**src/rtl/cdr_tx_serializer.sv**
```systemverilog
// cdr_tx_serializer: frames payload bytes as preamble + sync word + data.
// The frames are sent as an oversampled NRZ bit stream. A signed line level
// is also produced for the CDR sample input.
// Optional build macro CDR_TX_SCRAMBLE_EN whitens DATA bits with PRBS7.

module cdr_tx_serializer #(
    parameter int         PREAMBLE_BITS = 16,
    parameter logic [7:0] SYNC_WORD     = 8'hD5
) (
    input  logic       clk,
    input  logic       rst_n,
    input  logic       ena,
    input  logic [7:0] tx_data,
    input  logic       tx_valid,
    output logic       tx_ready,
    input  logic [3:0] osr,
    input  logic [6:0] amp,
    output logic       ser_out,
    output logic [7:0] level_out,
    output logic       bit_stb,
    output logic       busy
);

    typedef enum logic [1:0] {IDLE, PREAMBLE, SYNC, DATA} state_t;

    localparam logic [5:0] PRE_LAST = 6'(PREAMBLE_BITS - 1);

    state_t     state, state_d;
    logic [3:0] bit_cnt, bit_cnt_d;
    logic [3:0] osr_q, osr_d;
    logic [5:0] bit_idx, bit_idx_d;
    logic [7:0] shift_reg, shift_d;
    logic       data_bit;
    logic       last_data_bit;

`ifdef CDR_TX_SCRAMBLE_EN
    logic [6:0] prbs, prbs_d;
    logic       prbs_fb;

    // Whitening bit for the current data bit
    always_comb begin
        prbs_fb  = prbs[6] ^ prbs[5];
        data_bit = shift_reg[~bit_idx[2:0]] ^ prbs_fb;
    end
`else
    // Payload goes out unmodified
    always_comb begin
        data_bit = shift_reg[~bit_idx[2:0]];
    end
`endif

    // Line outputs, bit strobe and handshake decoded from the current state
    always_comb begin
        busy          = (state != IDLE);
        bit_stb       = busy && (bit_cnt == osr_q - 4'd1);
        last_data_bit = (state == DATA) && (bit_idx == 6'd7) && bit_stb;
        tx_ready      = ena && rst_n && ((state == IDLE) || last_data_bit);
        case (state)
            PREAMBLE: ser_out = ~bit_idx[0];
            SYNC:     ser_out = SYNC_WORD[~bit_idx[2:0]];
            DATA:     ser_out = data_bit;
            default:  ser_out = 1'b0;
        endcase
        if (!busy)
            level_out = 8'd0;
        else if (ser_out)
            level_out = {1'b0, amp};
        else
            level_out = 8'd0 - {1'b0, amp};
    end

    // Next-state logic: bit timing, frame sequencing, byte loading and abort
    always_comb begin
        state_d   = state;
        bit_cnt_d = bit_cnt;
        bit_idx_d = bit_idx;
        shift_d   = shift_reg;
        osr_d     = osr_q;
`ifdef CDR_TX_SCRAMBLE_EN
        prbs_d    = prbs;
`endif
        if (state == IDLE) begin
            if (tx_valid && tx_ready) begin
                state_d   = PREAMBLE;
                shift_d   = tx_data;
                osr_d     = (osr < 4'd2) ? 4'd2 : osr;
                bit_cnt_d = 4'd0;
                bit_idx_d = 6'd0;
            end
        end else if (!ena) begin
            state_d   = IDLE;
            shift_d   = 8'd0;
            bit_cnt_d = 4'd0;
            bit_idx_d = 6'd0;
        end else if (bit_stb) begin
            bit_cnt_d = 4'd0;
            bit_idx_d = bit_idx + 6'd1;
            case (state)
                PREAMBLE: begin
                    if (bit_idx == PRE_LAST) begin
                        state_d   = SYNC;
                        bit_idx_d = 6'd0;
                    end
                end
                SYNC: begin
                    if (bit_idx == 6'd7) begin
                        state_d   = DATA;
                        bit_idx_d = 6'd0;
`ifdef CDR_TX_SCRAMBLE_EN
                        prbs_d    = 7'h7F;
`endif
                    end
                end
                default: begin
`ifdef CDR_TX_SCRAMBLE_EN
                    prbs_d = {prbs[5:0], prbs_fb};
`endif
                    if (bit_idx == 6'd7) begin
                        bit_idx_d = 6'd0;
                        if (tx_valid && tx_ready) begin
                            shift_d = tx_data;
                        end else begin
                            state_d = IDLE;
                            shift_d = 8'd0;
                        end
                    end
                end
            endcase
        end else begin
            bit_cnt_d = bit_cnt + 4'd1;
        end
    end

    // State register with asynchronous active-low reset
    always_ff @(posedge clk or negedge rst_n) begin
        if (!rst_n) begin
            state     <= IDLE;
            bit_cnt   <= 4'd0;
            bit_idx   <= 6'd0;
            shift_reg <= 8'd0;
            osr_q     <= 4'd2;
`ifdef CDR_TX_SCRAMBLE_EN
            prbs      <= 7'd0;
`endif
        end else begin
            state     <= state_d;
            bit_cnt   <= bit_cnt_d;
            bit_idx   <= bit_idx_d;
            shift_reg <= shift_d;
            osr_q     <= osr_d;
`ifdef CDR_TX_SCRAMBLE_EN
            prbs      <= prbs_d;
`endif
        end
    end

endmodule

```
**config.mk**
```make
export PLATFORM = asap7
export DESIGN_NAME = cdr_tx_serializer
export DESIGN_NICKNAME = d
export VERILOG_FILES = /design/src/rtl/cdr_tx_serializer.sv
export SDC_FILE = /design/constraint.sdc
export NUM_CORES = 1
export LEC_CHECK = 0
export BUFFER_PORTS_ARGS = -buffer_cell BUFx2_ASAP7_75t_R
export CORE_UTILIZATION = 40
export CORNER = WC
export CTS_CLUSTER_SIZE = 10
export DETAILED_ROUTE_END_ITERATION = 7
export SYNTH_ARGS = -nofsm -noshare
export SYNTH_HDL_FRONTEND = slang
export SYNTH_SLANG_ARGS = --single-unit
```
**constraint.sdc**
```tcl
# times in ps, capacitances in fF
create_clock -name clk -period 850 [get_ports clk]
set_input_delay 170 -clock clk [delete_from_list [all_inputs] [get_ports clk]]
set_output_delay 170 -clock clk [all_outputs]
set_load 1 [all_outputs]
```
==> impl_results.md <==
- Vias in the first global route: 1,767
- Crit path DAT: 589 ps
- Via-to-Cell Ratio: 6.28
- Fraction of registers with async set/reset: 100%
- I/O pins: 35
- Die Ht: 10.2 um
- RSZ-0062 raised after global routing: false
- Max reg flops: 8
- CP Max Fanout: 14
- R2r startpoint: state[1]
- Final setup fails: 0
- Top_reg_cell synth: DFFASRHQNx1
- Hold path endpoint: shift_reg[4]
- Worst reg-to-reg path cell count: 5
- Final hold vios: 0
- Top delay family on crit path: compound AO/OA/AOI/OAI gates
- Final wirelength: 504 um
- CP endpoint kind: output port
- GR Layer Usage M4: 1.73%
- DRC: 0
- Final hold slack: 98.5 ps
- M3 wire length: 231 um
- Worst path depth: 7
- Top cells by area, synth: DFFASRHQNx1, AO21x1, AO32x1
- Tcrit/Tclk final: 89.3%
- Core area: 63.4 um^2
- Total track usage: 6.18%
- Root buf cell: BUFx2
- Wire length per cell: 1.64 um
- Synth Cell Area: 26.7 um^2
- M3 Use GR: 11.4%
- Power density over the cells: 4390 nW/um^2
- CTS Buf Count: 3
- Leakage power: 293 nW
- Overall power: 0.000134 W
- WL M2: 215 um
- Top cell type's share of synthesized area: 34.1%
- CTS tree: done
- Synth cell types: 36
- FMAX: 1.32 GHz
- Nets: 273
- Critical-path cell list: INVx1 > AO21x1 > AO22x1 > AO211x2 > XNOR2x2 > AND2x2 > BUFx2
- Max-cap viol count: 0
- R2R Setup Slk: 320 ps
- Antenna viol nets, final: 0
- Site Rows: 29
- Hold buffers post-CTS: 0
- First-pass GRT wire length: 811 um
- Setup tns final: 0 ps
- Slew margin rel.: 39.0%
- Reg clk slew, reported paths: 70 ps
- Crit Path Class: flip-flop to output port
- Worst min path class: flip-flop to flip-flop
- Mapped Cells: 205
- Seq/Total Area, Yosys: 34.1%
- DR iter-0 viols: 40
- Slew at the pin closest to its max-slew limit: 195 ps
- GPL Wtd Cong: 0.539
- Avg Synthesized Cell Area: 0.130 um^2
- Drt pass-1 iters: 3
- Final critical-path required period: 759 ps
- GRT overflow: 0
- Clock latency on the worst-skew pair: 76 ps
- Status: complete, no violations
- Worst reg2reg path endpoint: bit_idx[1]
- Worst Path Required: 680 ps
- DIE AREA: 103 um^2
- Clk sinks: 24
- Pin count of the biggest net entering global routing: 26
- Global Route M2 Usage: 15.1%
- Routed M4 length: 39 um
- Worst Path Buf+Inv: 2
- Synth Register Bits: 24
- Via count: 1,927
- H-tree Lvls: 1
- # diodes: 0
- Worst VDD drop: 0.863 mV
- Worst hold start: shift_reg[4]
- Yosys warning count: 1
- DP HPWL: 374 um
- CTS Buffer Depth: 2
- Hold depth: 2
- Delay of the slowest critical-path stage: 167 ps
- Post-CTS Resized: 0
- Grt peak-use layer: M2
- Share of layout cells above drive strength 1: 34.1%
- Worst clock skew: 8.76 ps
- Chip width: 10.2 um
- Crit start category: flip-flop
- Cell taking the most area after synthesis: DFFASRHQNx1
- Starting Density: 42.0%
- Final Max Slew Viols: 0
- Port Buffers: 34
- Post-CTS setup buffers: 0
- Area grow syn2layout: 14.7%
- Slowest-stage cell, CP: DFFASRHQNx1
## worst max path at each step
stage,to,start,slack [ps]
floorplan,level_out[5],amp[2],271
global placement,level_out[1],bit_idx[0],193
detailed placement,level_out[2],bit_idx[0],191
CTS,level_out[3],bit_idx[0],90
global route,level_out[3],bit_idx[0],68
finish,level_out[3],bit_idx[0],91
## power by group
part	internal, W	total, W	switching [W]
clock network	0.00000330	0.0000117	0.00000842
logic	0.0000433	0.0000819	0.0000384
registers	0.0000299	0.0000407	0.0000107
## final cells by class
type	count	area, um^2
Fill cell	353	32.8
Clock buffer	3	0.219
Timing Repair Buffer	35	2.55
Clock inverter	1	0.0729
Tie cell	24	1.05
Multi-Input combinational cell	133	14.6
Sequential cell	24	9.10
Inverter	29	1.28
Tap cell	58	1.69
## per-stage QoR
step / util (%) / cells / worst slack [ps] / instance area, um^2
detailed placement: 47.7 / 303 / 191 / 30.3
global placement: 47.7 / 303 / 193 / 30.3
finish: 48.2 / 307 / 90.7 / 30.6
floorplan: - / 228 / 271 / 27.7
global route: 48.2 / 307 / 68.3 / 30.6
CTS: 48.2 / 307 / 89.8 / 30.6
## cell usage in the layout, fill, tap and decap left out, types with 7 or more instances in the layout
cell type and instances:
BUFx2 38, INVx1 28, DFFASRHQNx1 24, TIEHIx1 24
AO21x1 15, AND2x2 13, OR3x1 11, AO32x1 11
NAND2x1 9, AND3x1 9, NOR2x1 9, OA211x2 7
OA21x2 7
## kinds of logic (layout without fill, tap and decap cells)
| kind of cell | after synthesis | after routing | synth area share [%] |
|---|---|---|---|
| AND/OR/NAND/NOR | 68 | 68 | 24.3 |
| AO/OA/AOI/OAI | 55 | 55 | 24.2 |
| XOR/XNOR | 10 | 10 | 6.23 |
| other | 1 | 24 | 0.164 |
| flip-flops | 24 | 24 | 34.1 |
| buffers and inverters | 47 | 68 | 10.9 |
## layer usage
metal,up-vias,part of all wire [%]
M6,0,0
M1,762,-
M3,91,46
M4,20,7.7
M5,0,3.6
M7,-,0
M2,1054,43
## tightest hold or removal path, stage by stage (launching register included)
cell and delay [ps]:
DFFASRHQNx1 89, INVx1 16, AO32x1 30
## synth_stat cells (2+ instances only)
cell,n
AND2x2,13
AND3x1,9
AND4x1,3
AO211x2,3
AO21x1,15
AO221x1,2
AO32x1,11
BUFx2,2
BUFx3,14
DFFASRHQNx1,24
INVx1,28
NAND2x1,9
NOR2x1,9
NOR3x1,2
OA211x2,7
OA21x2,7
OAI21x1,5
OR2x2,4
OR3x1,11
OR4x1,5
XNOR2x1,3
XNOR2x2,4
XOR2x2,2
Note: power is estimated with default switching activity, not from simulation.
